==> src/rtl/uart_tx_fifo.sv <==
// uart_tx_fifo
// Byte FIFO and transmit sequencer that sits between the UART receive/cipher
// path and the UART transmitter. It enqueues single-cycle byte strobes, holds
// up to DEPTH bytes, and hands them to the transmitter one at a time using a
// start/busy handshake. Bytes that arrive while the transmitter is busy are
// therefore kept instead of being lost.
//
// Optional build macro: UART_TX_FIFO_DROP_CNT_EN
//   defined   -> drop_cnt counts dropped bytes and saturates at 255
//   undefined -> drop_cnt is tied to zero and no counter logic is built
//
// Ports:
//   clk50     in   system clock; all logic runs on the rising edge
//   reset_n   in   synchronous reset, active-low
//   in_valid  in   one-cycle strobe qualifying in_data
//   in_data   in   byte to enqueue
//   tx_busy   in   transmitter busy flag
//   tx_start  out  one-cycle start pulse, one per popped byte
//   tx_data   out  byte to transmit, held stable between starts
//   count     out  current occupancy, 0..DEPTH
//   empty     out  occupancy is zero
//   full      out  occupancy is DEPTH
//   overflow  out  sticky flag: at least one byte was dropped
//   drop_cnt  out  number of dropped bytes (optional feature)
module uart_tx_fifo #(
  parameter int DEPTH     = 16,
  parameter int WIDTH     = 8,
  parameter int BUSY_WAIT = 4
) (
  input  logic                   clk50,
  input  logic                   reset_n,
  input  logic                   in_valid,
  input  logic [WIDTH-1:0]       in_data,
  input  logic                   tx_busy,
  output logic                   tx_start,
  output logic [WIDTH-1:0]       tx_data,
  output logic [$clog2(DEPTH):0] count,
  output logic                   empty,
  output logic                   full,
  output logic                   overflow,
  output logic [7:0]             drop_cnt
);

  localparam int AW = $clog2(DEPTH);
  localparam int CW = $clog2(BUSY_WAIT + 1);

  typedef enum logic [1:0] {
    IDLE,
    ARM,
    DRAIN
  } state_t;

  state_t         r_state;
  state_t         w_stateNext;
  logic [CW-1:0]  r_waitCnt;
  logic [CW-1:0]  w_waitCntNext;
  logic [AW-1:0]  r_wrPtr;
  logic [AW-1:0]  r_rdPtr;
  logic [WIDTH-1:0] r_mem [DEPTH];
  logic           w_wr;
  logic           w_pop;

  // Flags decode the registered occupancy, so a write is judged against the
  // pre-edge full value and a same-cycle pop cannot rescue it.
  assign empty = (count == '0);
  assign full  = (count == (AW + 1)'(DEPTH));
  assign w_wr  = in_valid && !full;

  // Sequencer next-state logic. A pop only happens from IDLE, so tx_start can
  // never fire twice for the same byte. ARM gives the transmitter BUSY_WAIT
  // cycles to show busy; a transmitter that never raises busy still drains.
  always_comb begin
    w_stateNext   = r_state;
    w_waitCntNext = r_waitCnt;
    w_pop         = 1'b0;
    case (r_state)
      IDLE: begin
        if (!empty && !tx_busy) begin
          w_pop         = 1'b1;
          w_stateNext   = ARM;
          w_waitCntNext = '0;
        end
      end
      ARM: begin
        if (tx_busy) begin
          w_stateNext = DRAIN;
        end else if (r_waitCnt == CW'(BUSY_WAIT - 1)) begin
          w_stateNext = IDLE;
        end else begin
          w_waitCntNext = r_waitCnt + 1'b1;
        end
      end
      DRAIN: begin
        if (!tx_busy) begin
          w_stateNext = IDLE;
        end
      end
      default: w_stateNext = IDLE;
    endcase
  end

  // Storage array; left unreset because pointers and count define validity.
  always_ff @(posedge clk50) begin
    if (w_wr) begin
      r_mem[r_wrPtr] <= in_data;
    end
  end

  // Control registers, pointers, occupancy and registered outputs.
  always_ff @(posedge clk50) begin
    if (!reset_n) begin
      r_state   <= IDLE;
      r_waitCnt <= '0;
      r_wrPtr   <= '0;
      r_rdPtr   <= '0;
      count     <= '0;
      tx_start  <= 1'b0;
      tx_data   <= '0;
      overflow  <= 1'b0;
    end else begin
      r_state   <= w_stateNext;
      r_waitCnt <= w_waitCntNext;
      tx_start  <= w_pop;
      if (w_wr) begin
        r_wrPtr <= r_wrPtr + 1'b1;
      end
      if (w_pop) begin
        tx_data <= r_mem[r_rdPtr];
        r_rdPtr <= r_rdPtr + 1'b1;
      end
      if (w_wr && !w_pop) begin
        count <= count + 1'b1;
      end else if (!w_wr && w_pop) begin
        count <= count - 1'b1;
      end
      if (in_valid && full) begin
        overflow <= 1'b1;
      end
    end
  end

`ifdef UART_TX_FIFO_DROP_CNT_EN
  // Saturating drop counter; it only ever clears on reset.
  always_ff @(posedge clk50) begin
    if (!reset_n) begin
      drop_cnt <= 8'd0;
    end else if (in_valid && full && (drop_cnt != 8'hFF)) begin
      drop_cnt <= drop_cnt + 8'd1;
    end
  end
`else
  assign drop_cnt = 8'd0;
`endif

endmodule

==> config.mk <==
export PLATFORM = ihp-sg13g2
export DESIGN_NAME = uart_tx_fifo
export DESIGN_NICKNAME = d
export VERILOG_FILES = /design/src/rtl/uart_tx_fifo.sv
export SDC_FILE = /design/constraint.sdc
export NUM_CORES = 1
export LEC_CHECK = 0
export BUFFER_PORTS_ARGS = -buffer_cell sg13g2_buf_4
export CAP_MARGIN = 20
export CORE_UTILIZATION = 25
export DETAILED_ROUTE_END_ITERATION = 8
export SETUP_SLACK_MARGIN = 0.3
export SYNTH_ARGS = -nofsm -noshare
export SYNTH_HDL_FRONTEND = slang
export SYNTH_SLANG_ARGS = --single-unit
==> constraint.sdc <==
create_clock -name clk50 -period 1 [get_ports clk50]
set_input_delay 0.1 -clock clk50 [delete_from_list [all_inputs] [get_ports clk50]]
set_output_delay 0.1 -clock clk50 [all_outputs]
set_load 0.03 [all_outputs]
==> ihp-sg13g2_excerpts/config.mk <==
# Excerpt of ihp-sg13g2/config.mk
# A value set with ?= is a default, which the design's own settings replace.
export DONT_USE_CELLS += \
sg13g2_lgcp_1 \
sg13g2_sighold \
sg13g2_slgcp_1 \
sg13g2_dfrbp_2
export IO_PLACER_V ?= Metal2
export IO_PLACER_H ?= Metal3
export CORE_MARGIN ?= 17.5
export PLACE_DENSITY ?= 0.65
export MIN_ROUTING_LAYER    ?= Metal2
export MAX_ROUTING_LAYER    ?= Metal5
==> ihp-sg13g2_excerpts/tech.lef <==
# Excerpt of ihp-sg13g2/lef/sg13g2_tech.lef
LAYER Metal1
  TYPE ROUTING ;
  DIRECTION HORIZONTAL ;
  PITCH 0.42 ;
  WIDTH 0.16 ;
END Metal1
LAYER Metal2
  TYPE ROUTING ;
  DIRECTION VERTICAL ;
  PITCH 0.48 ;
  WIDTH 0.20 ;
END Metal2
LAYER Metal3
  TYPE ROUTING ;
  DIRECTION HORIZONTAL ;
  PITCH 0.42 ;
  WIDTH 0.20 ;
END Metal3
LAYER Metal4
  TYPE ROUTING ;
  DIRECTION VERTICAL ;
  PITCH 0.48 ;
  WIDTH 0.20 ;
END Metal4
LAYER Metal5
  TYPE ROUTING ;
  DIRECTION HORIZONTAL ;
  PITCH 0.42 ;
  WIDTH 0.20 ;
END Metal5
# Excerpt of ihp-sg13g2/lef/sg13g2_stdcell.lef
SITE CoreSite
  CLASS CORE ;
  SIZE 0.48 BY 3.78 ;
END CoreSite
==> ihp-sg13g2_excerpts/setRC.tcl <==
# Excerpt of ihp-sg13g2/setRC.tcl
# Resistance in kohm and capacitance in pF, per um of wire. Final timing uses extracted values instead.
set_layer_rc -layer Metal2 -resistance 2.53519E-03 -capacitance 1.69121E-04
set_layer_rc -layer Metal3 -resistance 1.54329E-03 -capacitance 1.82832E-04
set_layer_rc -layer Metal4 -resistance 6.31424E-04 -capacitance 1.66454E-04
set_layer_rc -layer Metal5 -resistance 6.84051E-04 -capacitance 8.57431E-05
set_wire_rc -signal -resistance 2.07259E-03 -capacitance 1.73072E-04
set_wire_rc -clock -resistance 2.48603E-03 -capacitance 1.44812E-04
==> ihp-sg13g2_excerpts/cells.lib <==
/* An excerpt, not the whole library; the values are those that the flow read. It holds, for a
   selection of cell families, the type with the most total area after synthesis (run 1). It also
   covers part of the worst setup path after layout (run 1). Delay tables are given for some arcs of
   that path. Everything else is left out. */
/* ihp-sg13g2/lib/sg13g2_stdcell_typ_1p20V_25C.lib */
library (sg13g2_stdcell_typ_1p20V_25C) {
  delay_model : table_lookup;
  capacitive_load_unit (1,pf);
  leakage_power_unit : "1pW";
  time_unit : "1ns";
  voltage_unit : "1V";
  nom_temperature : 25;
  nom_voltage : 1.2;
  operating_conditions (sg13g2_stdcell_typ_1p20V_25C) {
    process : 1;
    temperature : 25;
    voltage : 1.2;
  }
  lu_table_template (TIMING_DELAY_7x7ds1) {
    variable_1 : input_net_transition;
    variable_2 : total_output_net_capacitance;
  }
  cell (sg13g2_buf_1) {
    area : 7.2576;
    pin (X) {
      direction : "output";
      function : "A";
      timing () {
        related_pin : "A";
        timing_sense : positive_unate;
        timing_type : combinational;
        cell_rise (TIMING_DELAY_7x7ds1) {
          index_1 ("0.0186, 0.0966, 0.174, 0.3294, 0.6408, 1.263, 2.5074");
          index_2 ("0.001, 0.0234, 0.039, 0.0648, 0.108, 0.18, 0.3");
          values ( \
            "0.0497009, 0.115315, 0.158891, 0.230819, 0.350969, 0.551218, 0.884669", \
            "0.0829743, 0.149228, 0.192875, 0.26469, 0.385024, 0.585176, 0.91895", \
            "0.103788, 0.170779, 0.214343, 0.286279, 0.406452, 0.606907, 0.940268", \
            "0.132908, 0.202704, 0.246186, 0.317797, 0.437829, 0.63809, 0.971759", \
            "0.172056, 0.249008, 0.292117, 0.363637, 0.483223, 0.683356, 1.01661", \
            "0.224761, 0.315172, 0.358203, 0.429152, 0.5489, 0.747993, 1.08054", \
            "0.295565, 0.406667, 0.45348, 0.525325, 0.64542, 0.845755, 1.1786" \
          );
        }
      }
    }
    pin (A) {
      direction : "input";
      capacitance : 0.00226339;
      rise_capacitance : 0.00229273;
      fall_capacitance : 0.00223405;
    }
  }
  cell (sg13g2_buf_4) {
    area : 14.5152;
    cell_leakage_power : 337.354;
    pin (X) {
      direction : "output";
      function : "A";
    }
    pin (A) {
      direction : "input";
      capacitance : 0.00370215;
      rise_capacitance : 0.0038592;
      fall_capacitance : 0.00354511;
    }
  }
  cell (sg13g2_dfrbpq_1) {
    area : 48.9888;
    cell_leakage_power : 510.516;
    pin (Q) {
      direction : "output";
      function : "IQ";
    }
    pin (CLK) {
      direction : "input";
      capacitance : 0.00276968;
      rise_capacitance : 0.00296935;
      fall_capacitance : 0.00253673;
    }
    pin (D) {
      direction : "input";
      capacitance : 0.00141962;
      rise_capacitance : 0.00140953;
      fall_capacitance : 0.00142972;
    }
    pin (RESET_B) {
      direction : "input";
      capacitance : 0.00508666;
      rise_capacitance : 0.00509659;
      fall_capacitance : 0.00507838;
    }
    ff (IQ,IQN) {
      clear : "RESET_B'";
      clocked_on : "CLK";
      next_state : "D";
    }
  }
  cell (sg13g2_dfrbpq_2) {
    area : 50.8032;
    pin (Q) {
      direction : "output";
      function : "IQ";
      timing () {
        related_pin : "CLK";
        timing_sense : non_unate;
        timing_type : rising_edge;
        cell_fall (TIMING_DELAY_7x7ds1) {
          index_1 ("0.0186, 0.0966, 0.174, 0.3294, 0.6408, 1.263, 2.5074");
          index_2 ("0.001, 0.0468, 0.078, 0.1296, 0.216, 0.36, 0.6");
          values ( \
            "0.166796, 0.229169, 0.264228, 0.321604, 0.417295, 0.576601, 0.841756", \
            "0.204373, 0.266674, 0.301771, 0.359087, 0.454836, 0.614001, 0.879566", \
            "0.229688, 0.291984, 0.327085, 0.384473, 0.480137, 0.639458, 0.904642", \
            "0.266348, 0.328652, 0.363775, 0.42114, 0.516847, 0.676008, 0.941281", \
            "0.317347, 0.379652, 0.414753, 0.472102, 0.567793, 0.727, 0.992259", \
            "0.386113, 0.448498, 0.483598, 0.540978, 0.636648, 0.795895, 1.06114", \
            "0.47277, 0.535037, 0.570129, 0.627507, 0.723248, 0.882508, 1.14765" \
          );
        }
      }
    }
    pin (CLK) {
      direction : "input";
      capacitance : 0.00277906;
      rise_capacitance : 0.00297907;
      fall_capacitance : 0.00254571;
    }
    pin (D) {
      direction : "input";
      capacitance : 0.00142328;
      rise_capacitance : 0.00141333;
      fall_capacitance : 0.00143324;
    }
    pin (RESET_B) {
      direction : "input";
      capacitance : 0.00513072;
      rise_capacitance : 0.00514108;
      fall_capacitance : 0.00512209;
    }
    ff (IQ,IQN) {
      clear : "RESET_B'";
      clocked_on : "CLK";
      next_state : "D";
    }
  }
  cell (sg13g2_mux2_1) {
    area : 18.144;
    cell_leakage_power : 246.339;
    pin (X) {
      direction : "output";
      function : "(!S*A0)+(S*A1)";
    }
    pin (A0) {
      direction : "input";
      capacitance : 0.00278055;
      rise_capacitance : 0.00282301;
      fall_capacitance : 0.00273808;
    }
    pin (A1) {
      direction : "input";
      capacitance : 0.00288461;
      rise_capacitance : 0.0029269;
      fall_capacitance : 0.00284232;
    }
    pin (S) {
      direction : "input";
      capacitance : 0.00505031;
      rise_capacitance : 0.00509659;
      fall_capacitance : 0.00500403;
    }
  }
}
**The excerpt's cells in the synthesized netlist (run 1)**

Cells by type:

| cell type | count | area (um^2) |
|---|---|---|
| dfrbpq_1 | 156 | 7642.3 |
| mux2_1 | 138 | 2503.9 |
| buf_4 | 22 | 319.3 |
| buf_1 | 37 | 268.5 |
| types not in the excerpt (30) | 200 | 3042.7 |
| total | 553 | 13776.7 |

**Cell delays on the worst setup path of the routed design (run 1)**

Extracted parasitics: loads include the wires, and delays are computed at the effective capacitance, not at the whole load.

- Path kind: reg2reg
- Clock arrival at the launching flip-flop: 0.3724 ns

Arcs:

| cell type | arc | edge in and out | wire delay to the input (ns) | input transition (ns) | fanout | load (pF) | arc delay (ns) | arrival at the output (ns) |
|---|---|---|---|---|---|---|---|---|
| dfrbpq_2 | CLK to Q | rise to fall | 0.0000 | 0.0257 | 2 | 0.0070 | 0.1784 | 0.5509 |
| buf_1 | A to X | fall to fall | 0.0001 | 0.0253 | 2 | 0.0062 | 0.0682 | 0.6192 |
| or4_1 | A to X | fall to fall | 0.0000 | 0.0285 | 2 | 0.0076 | 0.2152 | 0.8345 |
| buf_2 | A to X | fall to fall | 0.0000 | 0.0548 | 4 | 0.0204 | 0.1039 | 0.9384 |
| o21ai_1 | A1 to Y | fall to rise | 0.0005 | 0.0438 | 1 | 0.0094 | 0.1354 | 1.0743 |
| buf_2 | A to X | rise to rise | 0.0002 | 0.1282 | 3 | 0.0225 | 0.1369 | 1.2114 |
| buf_1 | A to X | rise to rise | 0.0001 | 0.0583 | 3 | 0.0126 | 0.1007 | 1.3122 |
| nand2_1 | B to Y | rise to fall | 0.0001 | 0.0601 | 1 | 0.0076 | 0.0774 | 1.3898 |
| a21oi_1 | A2 to Y | fall to rise | 0.0001 | 0.0574 | 1 | 0.0042 | 0.0879 | 1.4778 |

- Data arrival time: 1.4778 ns
- Data required time: 1.2393 ns
- Slack: -0.2385 ns

==> qor.yml, run 1 <==
outcome:
  status: "finished, violations left"
  violations: "max-fanout violations, negative setup slack"
detailed_routing:
  route.metal4.wl_um: 346
  first_iter_violations: 168
  ant_nets: 0
  viasPerCell: 5.63
  wl_metal2_um: 12500
  wl_um: 24300
  drc: 0
  wl_per_cell_um: 27.9
  wl_metal3_um: 11500
  dr.pass1.iters: 4
  vias: 4913
setup_path:
  cp_data_arrival_time_ns: 1.48
  required_ns: 1.24
  r2r_start: "count[0]"
  r2r_end: "tx_data[6]"
  crit_path_max_fanout: 4
  worst-r2r-setup-slack_ns: -0.24
  rr_worst_depth: 8
  startpoint_type: "register"
  crit_type: "reg2reg"
  endpoint_kind: "register"
floorplan:
  pin_count: 37
  taps: 0
  die_y_um: 270
  dieArea_mm2: 0.0728
  initial_core_util_pct: 25.5
  num_rows: 61
  core_region_area_mm2: 0.0540
  die_w_um: 270
sta:
  drv_fanout: 1
  timing.final.ws_setup_ns: -0.239
  period_needed_ns: 1.24
  finalCritPeriodShare_pct: 124
  setup_viol: 158
  relSlewSlack_pct: 91.6
  rsz0062_at_grt: "yes"
  fmax_ghz: 0.807
  finalSetupTns_ns: -26.91
  fin_worst_skew_ns: 0.00507
  hold_viol_final: 0
  whs_ns: 0.0322
  slew_viol_final: 0
  worst_pin_slew_ns: 0.212
cells_and_area:
  final_cells: 873
  final_common_cell: "tiehi"
  drive_above_1_share_pct: 20.3
  area_growth_pct: 33.7
  diodes: 0
  utilization_pct: 34.1
  layout_common_cells: "tiehi (156), dfrbpq_1 (142), mux2_1 (138)"
  layout.nets: 882
pwr:
  peakVddDrop_mv: 15.1
  power.leakage_nw: 2380
  cellPowerDensity_mw_per_mm2: 1080
clock_network:
  clockBufferDepth: 3
  htreeDepth: 5
  cts_tree: "built"
  insertion_delay_ns: 0.37
  root_buffer: "buf_8"
  cts.sinks: 156
  path_clk_slew_ns: 0.03
  cts-buffers-inserted: 49
worst_hold_path:
  min-delay-start: "reset_n"
  holdPathStages: 3
  hold_path.class: "in2reg"
  min_delay_worst_endpoint: "r_wrPtr[3]"
global_route:
  grt_max_degree: 17
  grt_pass1_wl_um: 37500
  grt_pass1_vias: 5469
  grt_usage_pct: 4.49
  overflow: 0
  antenna_found_initial: 0
logic_synthesis:
  yosys-top-cells-area: "dfrbpq_1 (55%), mux2_1 (18%), mux4_1 (11%)"
  synth_top_area_cell: "dfrbpq_1"
  syn_area_mm2: 0.0138
  ys_warn_count: 1
  yosysUniqueCellTypes: 34
  syn_inst: 553
  ys_seq_elements: 156
  yosys.area.top_type_share_pct: 55.5
  ys_seq_area_share_pct: 55.5
  synth_flop_cell: "dfrbpq_1"
  avgSynthCellArea_um2: 24.9
placement:
  hpwlAfterDp_um: 17600
  place_inst: 781
  pre_cts_ws_ns: -0.200
  port_buffers: 28
  gp_congestion: 0.440
job:
  drv_cap: 0
-- metal layers --
metal   share of wire, %  global-route usage, %  vias to the layer above
Metal3                47                   7.66                       57
Metal5                 0                      0                        -
Metal2                51                   10.5                     2236
Metal4               1.4                 0.0354                        0
Metal1                 -                      -                     2620
-- report_power, final --
group          internal [mW]  switching, mW
registers               9.37          0.257
clock network           4.76           2.12
logic                   1.95           1.37
total                   16.1           3.74
-- worst max-delay path, stage by stage, from the launching register on --
cell,delay [ns]
dfrbpq_2,0.18
buf_1,0.07
or4_1,0.22
buf_2,0.10
o21ai_1,0.14
buf_2,0.14
buf_1,0.10
nand2_1,0.08
a21oi_1,0.09
-- cells in the mapped netlist (2+ instances only) --
| master | instances |
|---|---|
| a21oi_1 | 16 |
| a22oi_1 | 2 |
| and2_1 | 8 |
| and3_1 | 4 |
| and4_1 | 3 |
| buf_1 | 37 |
| buf_2 | 10 |
| buf_4 | 22 |
| buf_8 | 4 |
| dfrbpq_1 | 156 |
| inv_1 | 7 |
| mux2_1 | 138 |
| mux4_1 | 40 |
| nand2_1 | 24 |
| nand3_1 | 21 |
| nand3b_1 | 3 |
| nand4_1 | 3 |
| nor2_1 | 20 |
| nor2b_1 | 4 |
| nor3_1 | 4 |
| nor4_1 | 2 |
| o21ai_1 | 10 |
| or3_1 | 2 |
| or4_1 | 2 |
| xnor2_1 | 2 |
-- final cells by class --
| class | instances | area [um2] |
|---|---|---|
| timing repair buffer | 177 | 2620 |
| sequential | 156 | 7670 |
| clock inverter | 4 | 21.8 |
| fill | 3320 | 35600 |
| multi-input combinational | 315 | 5370 |
| inverter | 7 | 38.1 |
| tie | 164 | 1190 |
| clock buffer | 50 | 1510 |
-- flip-flops by register name, indices dropped and copies added, names as in the netlist --
name and cells:
r_mem 128, r_state 2, r_wrPtr 4, count 5
overflow 1, r_waitCnt 3, r_rdPtr 4, tx_start 1
tx_data 8
-- worst max path at each step --
stage               depth (start not counted)     endpoint  slack, ns      from
floorplan                                   7  r_mem[9][7]      -0.16  count[1]
global placement                            7   tx_data[6]      -0.22  count[2]
detailed placement                          7   r_rdPtr[1]      -0.20  count[2]
CTS                                         5         full      -0.24  count[0]
global route                                8   tx_data[6]      -0.34  count[0]
finish                                      8   tx_data[6]      -0.24  count[0]
-- logic make-up after synthesis --
kind of cell	count (synthesis)	synth area share [%]
muxes	178	29.2
AOI/OAI and AO/OA	30	2.07
DFF	156	55.5
buffers and inverters	80	5.89
and+or+nand+nor	104	6.91
other	2	0.105
xor gates and xnor gates	3	0.316
-- repair_timing --
item | CTS | global route
setup endpoints to repair | 173 | 173
setup buffers | 21 | 8
pin swaps | 15 | 8
hold buffers | 8 | 1
gates resized for setup | 54 | 19
hold endpoints to repair | 18 | 1
-- through the flow --
step / instance area [um2] / power (mW)
finish: 18400 / 19.8
global route: 18400 / 20.6
CTS: 18100 / 19.8
detailed placement: 16000 / 12.5
global placement: 16000 / 12.5
floorplan: 15000 / 11.7
No activity file was read; power rests on OpenSTA's default activity.
==> inputs of run 2 (changes only) <==
--- a/config.mk
+++ b/config.mk
@@ -7,8 +7,9 @@
 export LEC_CHECK = 0
 export BUFFER_PORTS_ARGS = -buffer_cell sg13g2_buf_4
 export CAP_MARGIN = 20
-export CORE_UTILIZATION = 25
+export CORE_UTILIZATION = 50
 export DETAILED_ROUTE_END_ITERATION = 8
+export PLACE_DENSITY = 0.72
 export SETUP_SLACK_MARGIN = 0.3
 export SYNTH_ARGS = -nofsm -noshare
 export SYNTH_HDL_FRONTEND = slang
==> run 2 against run 1 <==
Net effect:
- the flow still finishes with violations (max-fanout violations, negative setup slack)
- combinational power up 7.8%
- routed wire length increased by 0.95%
- core utilization increased by 34 points
- total power rose by 1.5%
- count of clock-buffer cells in the layout is the same
- critical path depth up 3
- critical path type unchanged
- clock skew rose by 0.0030 ns
- setup slack lost 0.090 ns
- final area decreased by 0.28%
==> qor.yml, run 2 (same netlist as run 1, synthesis figures left out) <==
sta:
  rsz0062_at_grt: "yes"
  drv_fanout: 1
  period_needed_ns: 1.33
  finalCritPeriodShare_pct: 133
  fin_worst_skew_ns: 0.00805
  timing.final.ws_setup_ns: -0.328
  hold_viol_final: 0
  setup_viol: 157
  slew_viol_final: 0
  fmax_ghz: 0.753
  relSlewSlack_pct: 89.4
  finalSetupTns_ns: -28.15
  worst_pin_slew_ns: 0.265
  whs_ns: 0.0411
clock_network:
  htreeDepth: 5
  path_clk_slew_ns: 0.03
  clockBufferDepth: 3
  cts.sinks: 156
  cts_tree: "built"
  cts-buffers-inserted: 49
  root_buffer: "buf_8"
  insertion_delay_ns: 0.37
setup_path:
  startpoint_type: "register"
  rr_worst_depth: 11
  worst_path_max_delay_cell: "or4_1"
  crit_type: "reg2reg"
  max_stage_delay_ns: 0.25
  crit_path_max_fanout: 3
  critPathMostFrequentCell: "buf_1"
  endpoint_kind: "register"
  worstPathCellList: "buf_8 -> or4_1 -> buf_8 -> nor2_2 -> buf_1 -> buf_1 -> buf_1 -> buf_1 -> buf_2 -> a21oi_2 -> nor2_2"
  cp_data_arrival_time_ns: 1.58
  required_ns: 1.25
cells_and_area:
  regMostFlops: "r_mem"
  layout.nets: 872
  area_growth_pct: 33.3
  seq_area_mm2: 0.00767
  diodes: 0
  largest_reg_flops: 128
  utilization_pct: 68.2
  fillCellCount: 1115
  drive_above_1_share_pct: 20.0
  layout_common_cells: "tiehi (156), dfrbpq_1 (140), mux2_1 (138)"
  final_common_cell: "tiehi"
  reg.largest.list: "r_mem x128, tx_data x8, count x5"
  multi_input_area_mm2: 0.00537
global_route:
  grt_pass1_vias: 5473
  antenna_found_initial: 0
  grt_pass1_wl_um: 37900
  overflow: 0
  grt_max_degree: 17
  grt_usage_pct: 8.25
pwr:
  cellPowerDensity_mw_per_mm2: 1100
  peakVddDrop_mv: 16.1
  power.leakage_nw: 710
detailed_routing:
  dr.pass1.iters: 4
  wl_um: 24600
  drc: 0
  ant_nets: 0
  viasPerCell: 5.84
  wl_per_cell_um: 28.5
  vias: 5039
  first_iter_violations: 248
worst_hold_path:
  hold_path.class: "in2reg"
  holdPathStages: 3
job:
  drv_cap: 0
floorplan:
  pin_count: 37
  taps: 0
  initial_core_util_pct: 51.2
  dieArea_mm2: 0.0404
  num_rows: 43
  die_w_um: 201
  core_region_area_mm2: 0.0269
  die_y_um: 201
placement:
  hpwlAfterDp_um: 17400
  port_buffers: 28
  gp_congestion: 0.458
  pre_cts_ws_ns: -0.167
outcome:
  violations: "max-fanout violations, negative setup slack"
  status: "finished, violations left"
[run 2: changes by cell type in the layout (fill, tap and decap cells not counted), moves of 2 or more]
cell,previous run,this run
dfrbpq_2,14,16
buf_8,84,87
buf_2,24,18
dfrbpq_1,142,140
and4_1,1,3
nor3_2,2,4
nor3_1,3,1
and4_2,2,0
dlygate4sd3_1,9,3
[run 2: cell type report]
cell class	count	area share, %
clock buffers	50	8.23
clock inverters	4	0.119
inverters	7	0.207
multi-input cells	315	29.3
flip-flops and latches	156	41.8
tie cells	164	6.48
repair buffers	167	13.9
[run 2: path summary, 6_finish.rpt]
path	startpoint	to	slack, ns
min	reset_n	tx_data[5]	0.04
max	count[1]	overflow	-0.33
max reg2reg	count[1]	overflow	-0.33
min reg2reg	r_waitCnt[2]	r_waitCnt[2]	0.32
[run 2: critical path: cells and delay by family (launching register included)]
| family | cells | cell delay (ns) |
|---|---|---|
| buffers and inverters | 7 | 0.55 |
| and+or+nand+nor | 3 | 0.39 |
| DFF | 1 | 0.20 |
| AOI/OAI and AO/OA | 1 | 0.06 |
[run 2: layer usage]
metal	global-route usage (%)	routed length (um)	part of all wire, %	vias to the layer above
Metal1	-	-	-	2602
Metal2	20.0	12700	52	2322
Metal3	13.6	11100	45	115
Metal4	0.0111	722	2.9	0
Metal5	0	0	0	-
[run 2: timing repair]
action | CTS | global route
endpoints found under the setup margin | 173 | 173
hold buffers | 3 | 0
pin swaps | 20 | 11
endpoints found under the hold margin | 7 | 0
gates resized for setup | 70 | 14
setup buffers | 26 | 11
[run 2: metrics by stage]
stage | cell area [um2] | power [mW] | cells
2_1_floorplan | 15000 | 11.7 | 715
3_3_place_gp | 15900 | 12.3 | 769
3_5_place_dp | 15900 | 12.4 | 769
4_1_cts | 18200 | 20.0 | 852
5_1_grt | 18400 | 20.7 | 863
6_report | 18400 | 20.1 | 863
[run 2: report_power, final]
part | switching [mW] | total (mW) | internal, mW
Sequential | 0.310 | 9.68 | 9.37
Clock | 2.10 | 6.86 | 4.76
Combinational | 1.44 | 3.58 | 2.14
Total | 3.85 | 20.1 | 16.3
==> inputs of run 3 (changes only) <==
--- a/config.mk
+++ b/config.mk
@@ -9,8 +9,8 @@
 export CAP_MARGIN = 20
 export CORE_UTILIZATION = 50
 export DETAILED_ROUTE_END_ITERATION = 8
-export PLACE_DENSITY = 0.72
-export SETUP_SLACK_MARGIN = 0.3
+export PLACE_DENSITY = 0.7
+export SETUP_SLACK_MARGIN = 0.02
 export SYNTH_ARGS = -nofsm -noshare
 export SYNTH_HDL_FRONTEND = slang
 export SYNTH_SLANG_ARGS = --single-unit
==> constraint.sdc (replaced) <==
create_clock -name clk50 -period 1.6 [get_ports clk50]
set_input_delay 0.16 -clock clk50 [delete_from_list [all_inputs] [get_ports clk50]]
set_output_delay 0.16 -clock clk50 [all_outputs]
set_load 0.03 [all_outputs]
==> run 3 against run 2 <==
Net effect:
- the flow finishes with violations (max-fanout violations)
- core utilization decreased by 5.9 points
- critical path depth decreased by 5
- sequential share of layout area increased by 3.8 points
- routed wire length decreased by 10%
- setup slack improved by 0.43 ns
- clock skew about the same
- fmax decreased by 11%
- total power decreased by 41%
- register-to-register slack improved by 0.43 ns
- via count decreased by 7.0%
- critical endpoint is now r_mem[3][0]
- largest cell class unchanged
==> qor.yml, run 3 (same netlist as run 1, synthesis figures left out) <==
detailed_routing:
  dr.pass1.iters: 4
  wl_per_cell_um: 27.8
  wl_um: 22100
  viasPerCell: 5.90
  vias: 4684
  ant_nets: 0
  drc: 0
  first_iter_violations: 110
sta:
  hold_viol_final: 0
  rsz0062_at_grt: "no"
  worst_pin_slew_ns: 0.721
  finalSetupTns_ns: 0
  fmax_ghz: 0.667
  setup_viol: 0
  drv_fanout: 1
  fin_worst_skew_ns: 0.00852
  slew_viol_final: 0
  relSlewSlack_pct: 71.2
  period_needed_ns: 1.50
  whs_ns: 0.0172
  finalCritPeriodShare_pct: 93.8
setup_path:
  crit_type: "reg2reg"
  crit_family: "simple AND/OR/NAND/NOR gates"
  worstPathCellList: "nor4_2 -> a21oi_2 -> buf_1 -> buf_8 -> nand3_1 -> mux2_1"
  max_stage_delay_ns: 0.44
  endpoint_kind: "register"
  crit_path_max_fanout: 8
  crit_buf_inv: 2
  cp_data_arrival_time_ns: 1.75
  startpoint_type: "register"
  worst_path_max_delay_cell: "nand3_1"
  required_ns: 1.85
cells_and_area:
  reg.largest.list: "r_mem x128, tx_data x8, count x5"
  regMostFlops: "r_mem"
  seq_area_mm2: 0.00764
  multi_input_area_mm2: 0.00531
  largest_reg_flops: 128
  layout_common_cells: "dfrbpq_1 (156), tiehi (156), mux2_1 (138)"
  layout.nets: 804
  final_cells: 794
  area_growth_pct: 21.8
  fillCellCount: 1251
  drive_above_1_share_pct: 11.6
  diodes: 0
placement:
  gp_congestion: 0.451
  place_inst: 727
  hpwlAfterDp_um: 16400
  port_buffers: 28
floorplan:
  taps: 0
  dieArea_mm2: 0.0404
  die_y_um: 201
  pin_count: 37
  core_region_area_mm2: 0.0269
  die_w_um: 201
  initial_core_util_pct: 51.2
  num_rows: 43
worst_hold_path:
  hold_path.class: "in2reg"
clock_network:
  clockBufferDepth: 3
  cts_resized: 0
  insertion_delay_ns: 0.37
  cts.sinks: 156
  cts-buffers-inserted: 49
  htreeDepth: 5
  path_clk_slew_ns: 0.03
  root_buffer: "buf_8"
  cts_tree: "built"
global_route:
  grt_max_degree: 17
  grt_usage_pct: 7.57
  antenna_found_initial: 0
  overflow: 0
  grt_pass1_vias: 5137
  grt_pass1_wl_um: 34800
job:
  drv_cap: 0
pwr:
  peakVddDrop_mv: 10.4
  cellPowerDensity_mw_per_mm2: 708
  power.leakage_nw: 756
outcome:
  violations: "max-fanout violations"
  status: "finished, violations left"
run 3: cell types whose count changed in the layout (fill, tap and decap cells not counted), moves of 5 or more:
cell,previous run,this run
dfrbpq_2,16,0
buf_2,18,2
dfrbpq_1,140,156
buf_1,71,51
buf_8,87,34
dlygate4sd3_1,3,8
buf_16,24,16
buf_4,14,37
run 3: through the flow:
stage	power [mW]	util, %	cell area, um2	worst slack, ns
after floorplan	7.26	-	15000	0.384
after global placement	7.59	55.9	15000	0.115
after detailed placement	7.63	55.9	15000	0.0839
after CTS	11.9	62.0	16700	0.0690
after global routing	12.3	62.4	16800	0.0224
final	11.9	62.4	16800	0.0999
run 3: layout make-up:
| type | count | share of cell area, % |
|---|---|---|
| inverters | 7 | 0.227 |
| clock buffers | 49 | 8.96 |
| repair buffers | 99 | 6.43 |
| clock inverters | 4 | 0.130 |
| multi-input cells | 315 | 31.6 |
| flip-flops and latches | 156 | 45.5 |
| tie cells | 164 | 7.09 |
run 3: layer usage:
metal / wire (um) / GRT usage (%) / share of wire [%]
Metal2: 11500 / 18.0 / 52
Metal5: 1 / 0 / 0.0045
Metal4: 378 / 0.133 / 1.7
Metal3: 10200 / 12.6 / 46
run 3: report_power, final:
| part | switching, mW | internal, mW |
|---|---|---|
| Clock | 1.31 | 2.97 |
| Sequential | 0.170 | 5.84 |
| Combinational | 0.739 | 0.855 |
run 3: path summary, 6_finish.rpt:
kind / from / end / slack (ns) / depth (start not counted)
setup / recovery: count[3] / r_mem[3][0] / 0.1 / 6
hold / removal: in_data[5] / r_mem[0][5] / 0.02 / 2
setup reg to reg: count[3] / r_mem[3][0] / 0.1 / 6
hold reg to reg: overflow / overflow / 0.29 / 2
run 3: repair_timing:
item	4_1_cts	5_1_grt
hold endpoints to repair	11	1
setup buffers	1	5
hold buffers	7	1
setup endpoints to repair	4	25
